### src/rtl/credit_tracker_if.sv
// Credit tracker bus: allocator/downstream strobes in, per-VC credit state out.
interface credit_tracker_if #(
  parameter int NUM_VC = 2,
  parameter int CW     = 3
);
  logic [NUM_VC-1:0]    decr_i;
  logic [NUM_VC-1:0]    incr_i;
  logic [NUM_VC-1:0]    credit_en_o;
  logic [NUM_VC-1:0]    credit_low_o;
  logic [NUM_VC*CW-1:0] credit_cnt_o;
  logic                 all_home_o;
  logic [NUM_VC-1:0]    err_underflow_o;
  logic [NUM_VC-1:0]    err_overflow_o;

  // Allocator / credit-return side.
  modport master (
    output decr_i, incr_i,
    input  credit_en_o, credit_low_o, credit_cnt_o, all_home_o,
           err_underflow_o, err_overflow_o
  );

  // Tracker side.
  modport slave (
    input  decr_i, incr_i,
    output credit_en_o, credit_low_o, credit_cnt_o, all_home_o,
           err_underflow_o, err_overflow_o
  );
endinterface

### src/rtl/credit_tracker.sv
// Per-output-port credit tracker: NUM_VC independent saturating credit
// counters with low-watermark, all-home and sticky error flags.

// One VC lane: saturating counter plus sticky error flags.
module credit_vc #(
  parameter int DEPTH  = 4,
  parameter int LOW_WM = 1,
  parameter int CW     = 3
) (
  input  logic          clk,
  input  logic          rst,
  input  logic          decr,
  input  logic          incr,
  output logic [CW-1:0] cnt,
  output logic          en,
  output logic          low,
  output logic          home,
  output logic          uf,
  output logic          of
);
  localparam logic [CW-1:0] FULL = CW'(DEPTH);
  localparam logic [CW-1:0] LOW  = CW'(LOW_WM);

  logic is_zero;
  logic is_full;

  assign is_zero = (cnt == '0);
  assign is_full = (cnt == FULL);

  // Counter update: simultaneous incr+decr cancels at any count; single
  // strobes saturate at 0/FULL (checked before the add, so no wrap when FULL
  // is all-ones) and latch the matching sticky error.
  always_ff @(posedge clk) begin
    if (rst) begin
      cnt <= FULL;
      uf  <= 1'b0;
      of  <= 1'b0;
    end else begin
      case ({decr, incr})
        2'b10: begin
          if (is_zero) uf  <= 1'b1;
          else         cnt <= cnt - CW'(1);
        end
        2'b01: begin
          if (is_full) of  <= 1'b1;
          else         cnt <= cnt + CW'(1);
        end
        default: ;
      endcase
    end
  end

  // Status flags are decoded from registered state only.
  assign en   = ~is_zero;
  assign low  = (cnt <= LOW);
  assign home = is_full;
endmodule

// Top: array of VC lanes wired onto the tracker bus.
module credit_tracker #(
  parameter int NUM_VC = 2,
  parameter int DEPTH  = 4,
  parameter int LOW_WM = 1,
  parameter int CW     = $clog2(DEPTH + 1)
) (
  input  logic              clk,
  input  logic              rst,
  credit_tracker_if.slave   bus
);
  logic [NUM_VC-1:0][CW-1:0] cnt;
  logic [NUM_VC-1:0]         en;
  logic [NUM_VC-1:0]         low;
  logic [NUM_VC-1:0]         home;
  logic [NUM_VC-1:0]         uf;
  logic [NUM_VC-1:0]         of;

  for (genvar v = 0; v < NUM_VC; v++) begin : g_vc
    credit_vc #(
      .DEPTH  (DEPTH),
      .LOW_WM (LOW_WM),
      .CW     (CW)
    ) u_vc (
      .clk  (clk),
      .rst  (rst),
      .decr (bus.decr_i[v]),
      .incr (bus.incr_i[v]),
      .cnt  (cnt[v]),
      .en   (en[v]),
      .low  (low[v]),
      .home (home[v]),
      .uf   (uf[v]),
      .of   (of[v])
    );
  end

  // Packed array layout puts VC v at bits [v*CW +: CW].
  assign bus.credit_cnt_o    = cnt;
  assign bus.credit_en_o     = en;
  assign bus.credit_low_o    = low;
  assign bus.all_home_o      = &home;
  assign bus.err_underflow_o = uf;
  assign bus.err_overflow_o  = of;
endmodule

### src/flat_wrapper.sv
// flat-port wrapper written by rule: the top's interface ports become plain ports
module credit_tracker_flat 
#(
  parameter int NUM_VC = 2,
  parameter int DEPTH  = 4,
  parameter int LOW_WM = 1,
  parameter int CW     = $clog2(DEPTH + 1)
)
  (clk, rst, bus_decr_i, bus_incr_i, bus_credit_en_o, bus_credit_low_o, bus_credit_cnt_o, bus_all_home_o, bus_err_underflow_o, bus_err_overflow_o);
  credit_tracker_if #(.NUM_VC(NUM_VC), .CW(CW)) bus_i ();
  input  logic clk;
  input  logic rst;
  input wire logic [$bits(bus_i.decr_i)-1:0] bus_decr_i;
  input wire logic [$bits(bus_i.incr_i)-1:0] bus_incr_i;
  output wire logic [$bits(bus_i.credit_en_o)-1:0] bus_credit_en_o;
  output wire logic [$bits(bus_i.credit_low_o)-1:0] bus_credit_low_o;
  output wire logic [$bits(bus_i.credit_cnt_o)-1:0] bus_credit_cnt_o;
  output wire logic [$bits(bus_i.all_home_o)-1:0] bus_all_home_o;
  output wire logic [$bits(bus_i.err_underflow_o)-1:0] bus_err_underflow_o;
  output wire logic [$bits(bus_i.err_overflow_o)-1:0] bus_err_overflow_o;
  assign bus_i.decr_i = bus_decr_i;
  assign bus_i.incr_i = bus_incr_i;
  assign bus_credit_en_o = bus_i.credit_en_o;
  assign bus_credit_low_o = bus_i.credit_low_o;
  assign bus_credit_cnt_o = bus_i.credit_cnt_o;
  assign bus_all_home_o = bus_i.all_home_o;
  assign bus_err_underflow_o = bus_i.err_underflow_o;
  assign bus_err_overflow_o = bus_i.err_overflow_o;
  credit_tracker #(.NUM_VC(NUM_VC), .DEPTH(DEPTH), .LOW_WM(LOW_WM), .CW(CW)) u_core (.clk(clk), .rst(rst), .bus(bus_i));
endmodule
### config.mk
export PLATFORM = asap7
export DESIGN_NAME = credit_tracker_flat
export DESIGN_NICKNAME = d
export VERILOG_FILES = /design/src/rtl/credit_tracker_if.sv /design/src/rtl/credit_tracker.sv /design/src/flat_wrapper.sv
export SDC_FILE = /design/constraint.sdc
export NUM_CORES = 1
export LEC_CHECK = 0
export BUFFER_PORTS_ARGS = -buffer_cell BUFx4_ASAP7_75t_R
export CAP_MARGIN = 20
export CORE_MARGIN = 1
export CORE_UTILIZATION = 32
export CORNER = TC
export CTS_BUF_LIST = BUFx8_ASAP7_75t_R
export DETAILED_ROUTE_END_ITERATION = 8
export MAX_ROUTING_LAYER = M5
export PLACE_DENSITY_LB_ADDON = 0.2
export SLEW_MARGIN = 15
export SYNTH_ARGS = -nofsm -noshare
export SYNTH_HDL_FRONTEND = slang
export SYNTH_SLANG_ARGS = --single-unit
### constraint.sdc
# times in ps, capacitances in fF
create_clock -name clk -period 400 [get_ports clk]
set_input_delay 80 -clock clk [delete_from_list [all_inputs] [get_ports clk]]
set_output_delay 80 -clock clk [all_outputs]
set_load 2 [all_outputs]
# Yosys cells after proc, flatten, opt, wreduce, memory -nomap -nowiden
# Index checks and enable logic that the tools add are counted.
dict set report totals {
  reg_bits 10
  in_bits 6
  out_inout_bits 15
}
dict set report classes {
  addsub 4
  n_lt_le_gt_ge 2
  n_eq_ne 10
  muxes 6
  bitwise_logic 2
  reduce_logical 11
}
# cell n
set ops {}
lappend ops {{3-bit 2-to-1 mux} 4}
lappend ops {{3-bit case mux with 2 select lines} 2}
lappend ops {{2-bit AND reduction} 5}
lappend ops {{2-bit inequality test, second input constant} 4}
lappend ops {{3-bit by 1-bit adder with 3-bit output, second input constant} 2}
lappend ops {{3-bit == test, second input constant} 2}
lappend ops {{3-bit by 1-bit less-or-equal comparator with 1-bit output, second input constant} 2}
lappend ops {{3-bit zero test} 2}
lappend ops {{3-bit AND reduction} 2}
lappend ops {{3-bit by 1-bit subtractor with 3-bit output, second input constant} 2}
lappend ops {{2-bit by 1-bit == test with 1-bit output, second input constant} 2}
lappend ops {{2-bit == test, second input constant} 2}
lappend ops {{2-bit nonzero test} 2}
lappend ops {{1-bit inverter} 2}

# Logic depth before layout (Yosys ltp)
# Gate-level depths: netlist of run 1.
dict set report logic_depth {
  word_depth 3
  mapped_depth 5
  depth_no_buf 4
}

# Cells and area by module
# From an unflattened synthesis of run 1, not the netlist that was laid out.
dict set report unflattened {
  cells_unflattened 77
  area_unflattened_um2 9.331
}
# module n_inst cells_each area_each_um2
set modules_own_cells {}
lappend modules_own_cells {credit_vc 2 38 4.593}
lappend modules_own_cells {credit_tracker 1 1 0.146}

# Least setup slack after synthesis of run 1
# Ideal clock, no wire load.
dict set report synth_path {
  path_kind {reg-to-output}
  start {register u_core.g_vc[1].u_vc.cnt[0]}
  end {output bus_all_home_o}
  arrival_time_ps 143.9
  required_time_ps 320.0
  setup_slack_ps 176.1
  path_stages_with_launch 3
  n_path_buf 0
  cell_sequence {DFFHQNx1 -> AND2x4 -> AND5x1}
}
dict set report synth_via {
  elab_chain_cells 2
}
# element line
set synth_rtl {}
lappend synth_rtl {{from (decl)} credit_tracker.sv:14} ;# output logic [CW-1:0] cnt,
lappend synth_rtl {{from (signal assigned)} credit_tracker.sv:42} ;# else cnt <= cnt - CW'(1);
lappend synth_rtl {{from (signal assigned)} credit_tracker.sv:46} ;# else cnt <= cnt + CW'(1);
lappend synth_rtl {{3-bit == test} credit_tracker.sv:28} ;# assign is_full = (cnt == FULL);
lappend synth_rtl {{2-bit AND reduction} credit_tracker.sv:100} ;# assign bus.all_home_o = &home;
lappend synth_rtl {{to (decl)} flat_wrapper.sv:18} ;# output wire logic [$bits(bus_i.all_home_o)-1:0] bus_all_home_o;
# Every way passes these cells.

# Worst setup path after layout of run 1
dict set report layout_path {
  start {register u_core.g_vc[0].u_vc.cnt[0]}
  end {output bus_all_home_o}
}
dict set report layout_via {
  elab_chain_cells 2
}
# element line
set layout_rtl {}
lappend layout_rtl {{from (decl)} credit_tracker.sv:14}
lappend layout_rtl {{from (signal assigned)} credit_tracker.sv:42}
lappend layout_rtl {{from (signal assigned)} credit_tracker.sv:46}
lappend layout_rtl {{3-bit == test} credit_tracker.sv:28}
lappend layout_rtl {{2-bit AND reduction} credit_tracker.sv:100}
# Every way passes these cells.

==> results.yml, run 1 <==
outcome:
  outcome: "completed"
worst_setup_path:
  worstSetupPathType: "reg -> out"
  cp_data_arrival_time_ps: 220
  cpPeakStageDelay_ps: 94
  required_ps: 320
  cp_top_family: "flip-flops"
  crit_chain: "AND5x1 -> BUFx4"
  crit_path_max_fanout: 9
  crit_buf_inv: 1
  critPathLaunchType: "flop"
  crit_slowest_cell: "DFFHQNx1"
  end_kind: "output pin"
yosys:
  syn_avg_cell_area_um2: 0.1201
  synth_area_leaders: "DFFHQNx1 29%, OA21x2 6.0%, BUFx2 5.7%"
  synth_largest_area_cell: "DFFHQNx1"
  netlist.area_leader.share_pct: 28.57
  ys_seq_area_share_pct: 28.57
  ys_types: 28
  synthTopCellsByCount: "10 x DFFHQNx1, 10 x INVx1, 8 x BUFx2"
  ys_seq_elements: 10
  synthesis.area_um2: 10.21
  async_flop_share_pct: 0
  yosys_warnings: 1
  syn_inst: 85
  synth_top_flop_cell: "DFFHQNx1"
  synth_nets: 91
route:
  routedWlPerCell_um: 1.341
  drtAntennaViolNets: 0
  drc: 0
  wl_m4_um: 18
  vias: 737
  via_per_inst: 5.341
  wl_m2_um: 75
  route.m3.wl_um: 82
  dr.pass1.iters: 3
  wl_um: 185
  drt_iter0_markers: 36
cts:
  cts_hold_buf: 0
  cts_buffer_depth: 2
  cts_setup_buffers: 0
  clk_pin_slew_ps: 12
  clockRootBuffer: "BUFx8"
  clk_latency_ps: 42
  ctsResizeCount: 0
  cts_sinks: 10
  cts_tree: "done"
  cts_buffers: 3
  htree_levels: 1
layout:
  n_antenna_cell: 0
  area_growth_pct: 26.00
  nNetsFinal: 105
  register_area_um2: 2.916
  final_layout_size_suffix_gt1_share_pct: 50.00
  multiInputGateArea_um2: 5.074
  fin_area_um2: 12.86
  fillCellCount: 160
timing:
  timing.final.crit_share_pct: 74.92
  skew_ps: 1.063
  timing.final.max_slew_violations: 0
  tightest_slew_ps: 106.0
  max_slew_margin_pct: 66.87
  fin_crit_ps: 299.7
  finalSetupTns_ps: 0
  max_freq_ghz: 3.337
  rsz0062_at_grt: "no"
  hold_viol: 0
  setup-violations-final: 0
grt:
  overflow: 0
  grt_pass1_wl_um: 323
  grt_pass1_vias: 730
  grtUsageTotal_pct: 5.542
  grt_max_degree: 10
placement:
  port_buffers: 20
  gp_congestion: 0.5197
  dpl-instance-area_um2: 12.16
  dp_hpwl_um: 139
floorplanning:
  initial_core_util_pct: 33.65
  die_y_um: 7.647
  row_count: 20
  die_w_um: 7.647
  io_pins: 21
  dieArea_um2: 58.48
  fp.coreArea_um2: 30.33
power_and_ir_drop:
  ir_drop_v: 0.006227
  power_density_nw_per_um2: 10050
  p_leak_nw: 12.10
run:
  cap_viol_max_count: 0
min_path:
  hold_path_class: "reg -> reg"
## placed cells by master, fill, tap and decap left out, types with 3 or more instances in the layout
| master | synthesis | layout |
|---|---|---|
| OR3x1 | 6 | 6 |
| AND4x2 | 4 | 4 |
| INVx1 | 10 | 10 |
| DFFHQNx1 | 10 | 10 |
| AND3x1 | 4 | 4 |
| AND5x1 | 3 | 3 |
| OA21x2 | 6 | 6 |
| BUFx4 | 0 | 20 |
| NAND2x1 | 4 | 4 |
| BUFx8 | 0 | 4 |
| INVx3 | 3 | 3 |
| NOR2x1 | 4 | 4 |
## stage by stage
stage | power, mW | setup slack (ps) | hold slack [ps] | cells | utilization (%)
final | 0.1293 | 100.3 | 68.18 | 138 | 42.40
after global routing | 0.1335 | 95.33 | 70.73 | 138 | 42.40
after CTS | 0.1305 | 100.3 | 68.41 | 138 | 42.40
after detailed placement | 0.08507 | 148.4 | 67.84 | 134 | 40.10
after global placement | 0.08505 | 147.0 | 67.82 | 134 | 40.10
after floorplan | 0.07732 | 176.1 | 66.26 | 85 | -
## power breakdown
part	leakage (nW)	switching, mW	internal [mW]
registers	2.24	0.00714	0.0354
logic	8.91	0.0169	0.0247
clock network	0.955	0.0115	0.0337
total	12.1	0.0355	0.0937
## layer usage
layer	vias up	global-route usage [%]	share of wire [%]
M1	304	-	-
M2	379	9.618	41
M3	41	7.443	44
M4	13	2.473	9.7
M5	0	1.515	4.3
M6	0	-	0
M7	-	-	0
## layout make-up
cell class,instances,share of cell area [%]
sequential,10,22.68
multi-input combinational,48,39.46
inverter,16,7.483
clock buffer,4,5.442
tap,40,9.070
timing repair buffer,20,15.87
## registers in the layout (all words and copies together) (netlist names)
register	flops
u_core.g_vc.u_vc.of	2
u_core.g_vc.u_vc.cnt	6
u_core.g_vc.u_vc.uf	2
## logic make-up after synthesis
logic type,count (synthesis),share of synthesized area (%)
AOI/OAI and AO/OA,11,11.71
xor gates and xnor gates,4,6.429
buffers and inverters,27,21.71
DFF,10,28.57
and+or+nand+nor,33,31.57
## worst paths after layout
path | from | slack, ps | to | cells after the start
max | u_core.g_vc[0].u_vc.cnt[0] | 100 | bus_all_home_o | 2
min | u_core.g_vc[1].u_vc.of | 68 | u_core.g_vc[1].u_vc.of | 2
max reg2reg | u_core.g_vc[0].u_vc.cnt[0] | 198 | u_core.g_vc[0].u_vc.cnt[1] | 3
min reg2reg | u_core.g_vc[1].u_vc.of | 68 | u_core.g_vc[1].u_vc.of | 2
## tightest hold or removal path, stage by stage (launching register included)
cell and delay [ps]:
DFFHQNx1 47, INVx1 10, OA21x2 23
Power figures use the tool's default switching activity.
==> run 2: changes to the inputs <==
- clock period: 400 -> 305 ps (I/O delays scaled with it)
==> results.yml, run 2 (synthesis gave the netlist of run 1 again) <==
timing:
  finalSetupTns_ps: 0
  max_freq_ghz: 3.580
  timing.final.crit_share_pct: 91.58
  timing.final.max_slew_violations: 0
  holdWs_ps: 55.51
  max_slew_margin_pct: 67.16
  skew_ps: 0.6939
  hold_viol: 0
  setup-violations-final: 0
  rsz0062_at_grt: "no"
  tightest_slew_ps: 105.1
  fin_crit_ps: 279.3
route:
  routedWlPerCell_um: 1.336
  top_layer: "M5"
  via_per_inst: 5.336
  route.m3.wl_um: 78
  wl_um: 183
  dr.pass1.iters: 2
  wl_m2_um: 78
  wl_m4_um: 17
  drtAntennaViolNets: 0
  vias: 731
  drt_iter0_markers: 51
  drc: 0
layout:
  layout_common_cells: "20 x BUFx4, 10 x INVx1, 10 x DFFHQNx1"
  nNetsFinal: 105
  largest_reg_flops: 6
  final_common_cell: "BUFx4"
  final_layout_size_suffix_gt1_share_pct: 49.48
  top_regs: "u_core.g_vc.u_vc.cnt x6, u_core.g_vc.u_vc.of x2, u_core.g_vc.u_vc.uf x2"
  multiInputGateArea_um2: 5.074
  n_antenna_cell: 0
  register_area_um2: 2.916
  fillCellCount: 177
  largest-register: "u_core.g_vc.u_vc.cnt"
  area_growth_pct: 24.29
cts:
  clockRootBuffer: "BUFx8"
  cts_tree: "done"
  cts_hold_buf: 0
  htree_levels: 1
  cts_setup_buffers: 0
  cts_sinks: 10
  cts_buffer_depth: 2
  ctsResizeCount: 0
  cts_buffers: 3
  clk_pin_slew_ps: 11
  clk_latency_ps: 42
worst_setup_path:
  end_kind: "output pin"
  critPathLaunchType: "flop"
  cp_data_arrival_time_ps: 218
  required_ps: 244
  worstSetupPathType: "reg -> out"
  crit_path_max_fanout: 9
placement:
  gp_congestion: 0.5418
  dp_hpwl_um: 140.2
  port_buffers: 20
min_path:
  hold_path_class: "in -> reg"
grt:
  overflow: 0
  grt_max_degree: 10
  grt_pass1_wl_um: 303
  grt_pass1_vias: 676
  grtUsageTotal_pct: 5.334
run:
  cap_viol_max_count: 0
power_and_ir_drop:
  power_mw: 0.1573
  power_density_nw_per_um2: 12400
  ir_drop_v: 0.005238
  p_leak_nw: 11.86
floorplanning:
  initial_core_util_pct: 33.65
  die_w_um: 7.647
  die_y_um: 7.647
  fp.coreArea_um2: 30.33
  row_count: 20
  io_pins: 21
  dieArea_um2: 58.48
outcome:
  outcome: "completed"
run 2: changes by cell type in the layout (fill, tap and decap cells not counted), sizes merged:
cell  before  now
BUF       24   23
run 2: path summary, 6_finish.rpt:
check | cells past startpoint | slack, ps | start | endpoint
setup / recovery | 2 | 26 | u_core.g_vc[0].u_vc.cnt[0] | bus_all_home_o
hold / removal | 2 | 56 | rst | u_core.g_vc[0].u_vc.cnt[2]
setup reg to reg | 3 | 101 | u_core.g_vc[0].u_vc.cnt[0] | u_core.g_vc[0].u_vc.cnt[1]
hold reg to reg | 2 | 68 | u_core.g_vc[0].u_vc.uf | u_core.g_vc[0].u_vc.uf
run 2: per-layer routing:
metal	track usage (%)	vias to the layer above
M2	9.751	367
M3	6.311	46
M7	-	-
M4	2.403	15
M1	-	303
M5	2.020	0
M6	-	0
run 2: cell type report:
class                           instances  share of cell area, %
Clock buffer                            3                  4.138
Inverter                               16                  7.586
Multi-Input combinational cell         48                  40.00
Sequential cell                        10                  22.99
Tap cell                               40                  9.195
Timing Repair Buffer                   20                  16.09
run 2: where the power goes:
part | internal [mW] | total [mW] | switching, mW | leakage (nW)
Sequential | 0.0465 | 0.0558 | 0.00938 | 2.24
Clock | 0.0332 | 0.0469 | 0.0136 | 0.716
Combinational | 0.0324 | 0.0545 | 0.0222 | 8.91
run 2: critical path, stage by stage, from the launching register on:
cell and delay (ps):
DFFHQNx1 94, AND5x1 54, BUFx4 27
run 2: metrics by stage:
step	utilization [%]	std cells	worst slack (ps)	area, um^2
finish	41.83	137	25.69	12.68
floorplan	-	85	100.1	10.21
CTS	41.83	137	25.08	12.68
global route	41.83	137	20.57	12.68
detailed placement	40.10	134	72.11	12.16
global placement	40.10	134	72.37	12.16
==> run 3: changes to the inputs <==
- CORE_MARGIN: 1 -> 1.5
==> results.yml, run 3 (synthesis gave the netlist of run 1 again) <==
cts:
  cts_buffer_depth: 2
  cts_sinks: 10
  htree_levels: 1
  clockRootBuffer: "BUFx8"
  cts_hold_buf: 0
  clk_latency_ps: 42
  cts_tree: "done"
  clk_pin_slew_ps: 11
  ctsResizeCount: 0
  cts_setup_buffers: 0
  cts_buffers: 3
route:
  wl_um: 197
  vias: 746
  dr.pass1.iters: 2
  drt_iter0_markers: 29
  drc: 0
  via_per_inst: 5.445
  routedWlPerCell_um: 1.438
  drtAntennaViolNets: 0
power_and_ir_drop:
  p_leak_nw: 11.86
  power_density_nw_per_um2: 12410
  ir_drop_v: 0.004107
worst_setup_path:
  cp_data_arrival_time_ps: 219
  critPathLaunchType: "flop"
  rrSetupSlack_ps: 102
  rr_worst_depth: 3
  critPathLaunch: "u_core.g_vc[0].u_vc.cnt[0]"
  worstSetupPathType: "reg -> out"
  required_ps: 244
  endpoint: "bus_all_home_o"
  crit_path_max_fanout: 9
  end_kind: "output pin"
  r2r-end: "u_core.g_vc[0].u_vc.cnt[1]"
  rr_startpoint: "u_core.g_vc[0].u_vc.cnt[0]"
placement:
  gp_congestion: 0.5431
  port_buffers: 20
  dp_hpwl_um: 152.7
  pre_cts_ws_ps: 71.57
timing:
  max_freq_ghz: 3.567
  timing.final.max_slew_violations: 0
  tightest_slew_ps: 106.0
  rsz0062_at_grt: "no"
  hold_viol: 0
  fin_crit_ps: 280.4
  setup-violations-final: 0
  finalSetupTns_ps: 0
  timing.final.crit_share_pct: 91.93
  layout_setup_ws_ps: 24.63
  max_slew_margin_pct: 66.88
  skew_ps: 0.1376
floorplanning:
  die_y_um: 8.647
  die_w_um: 8.647
  io_pins: 21
  fp.coreArea_um2: 30.33
  dieArea_um2: 74.77
  row_count: 20
  initial_core_util_pct: 33.65
layout:
  layout_common_cells: "20 x BUFx4, 10 x INVx1, 10 x DFFHQNx1"
  n_antenna_cell: 0
  fillCellCount: 160
  largest_reg_flops: 6
  largest-register: "u_core.g_vc.u_vc.cnt"
  final_layout_size_suffix_gt1_share_pct: 49.48
  top_regs: "u_core.g_vc.u_vc.cnt x6, u_core.g_vc.u_vc.of x2, u_core.g_vc.u_vc.uf x2"
  nNetsFinal: 105
  final_common_cell: "BUFx4"
  area_growth_pct: 24.29
outcome:
  outcome: "completed"
min_path:
  hold_path.startpoint: "rst"
  min_path_cells: 2
  hold_path_class: "in -> reg"
run:
  cap_viol_max_count: 0
grt:
  grt_pass1_wl_um: 315
  grtUsageTotal_pct: 4.258
  overflow: 0
  grt_max_degree: 10
  grt_pass1_vias: 721
run 3: metrics by stage:
| stage | hold slack [ps] | util [%] | power, mW | cell area (um^2) | cells |
|---|---|---|---|---|---|
| after global routing | 54.60 | 41.83 | 0.1626 | 12.68 | 137 |
| final | 55.07 | 41.83 | 0.1574 | 12.68 | 137 |
| after floorplan | 66.26 | - | 0.1014 | 10.21 | 85 |
| after global placement | 67.77 | 40.10 | 0.1119 | 12.16 | 134 |
| after CTS | 54.73 | 41.83 | 0.1591 | 12.68 | 137 |
| after detailed placement | 68.15 | 40.10 | 0.1120 | 12.16 | 134 |
run 3: final cells by class:
cell class	count	area, um^2	area share [%]
multi-input combinational	48	5.074	40.00
sequential	10	2.916	22.99
timing repair buffer	20	2.041	16.09
tap	40	1.166	9.195
inverter	16	0.9623	7.586
clock buffer	3	0.5249	4.138
run 3: how the worst min path moves through the flow:
stage                                       endpoint  slack [ps]
after global placement        u_core.g_vc[1].u_vc.of          68
after detailed placement      u_core.g_vc[1].u_vc.uf          68
after CTS                 u_core.g_vc[0].u_vc.cnt[2]          55
final                     u_core.g_vc[0].u_vc.cnt[2]          55
after global routing      u_core.g_vc[0].u_vc.cnt[2]          55
after floorplan               u_core.g_vc[0].u_vc.of          66
run 3: layer usage:
metal | share of wire (%) | vias up | GRT usage, % | wire length (um)
M2 | 41 | 366 | 7.028 | 80
M7 | 0 | - | - | 0
M1 | - | 304 | - | -
M4 | 10 | 19 | 1.932 | 20
M6 | 0 | 0 | - | 0
M3 | 41 | 57 | 5.073 | 80
M5 | 7.6 | 0 | 2.345 | 15
run 3: report_power, final:
group          switching, mW  internal, mW  leakage [nW]
Sequential           0.00939        0.0464          2.24
Clock                 0.0137        0.0332         0.716
Combinational         0.0223        0.0324          8.91
run 3: critical path: stages, from the launching register on:
cell,delay [ps]
DFFHQNx1,93
AND5x1,55
BUFx4,27
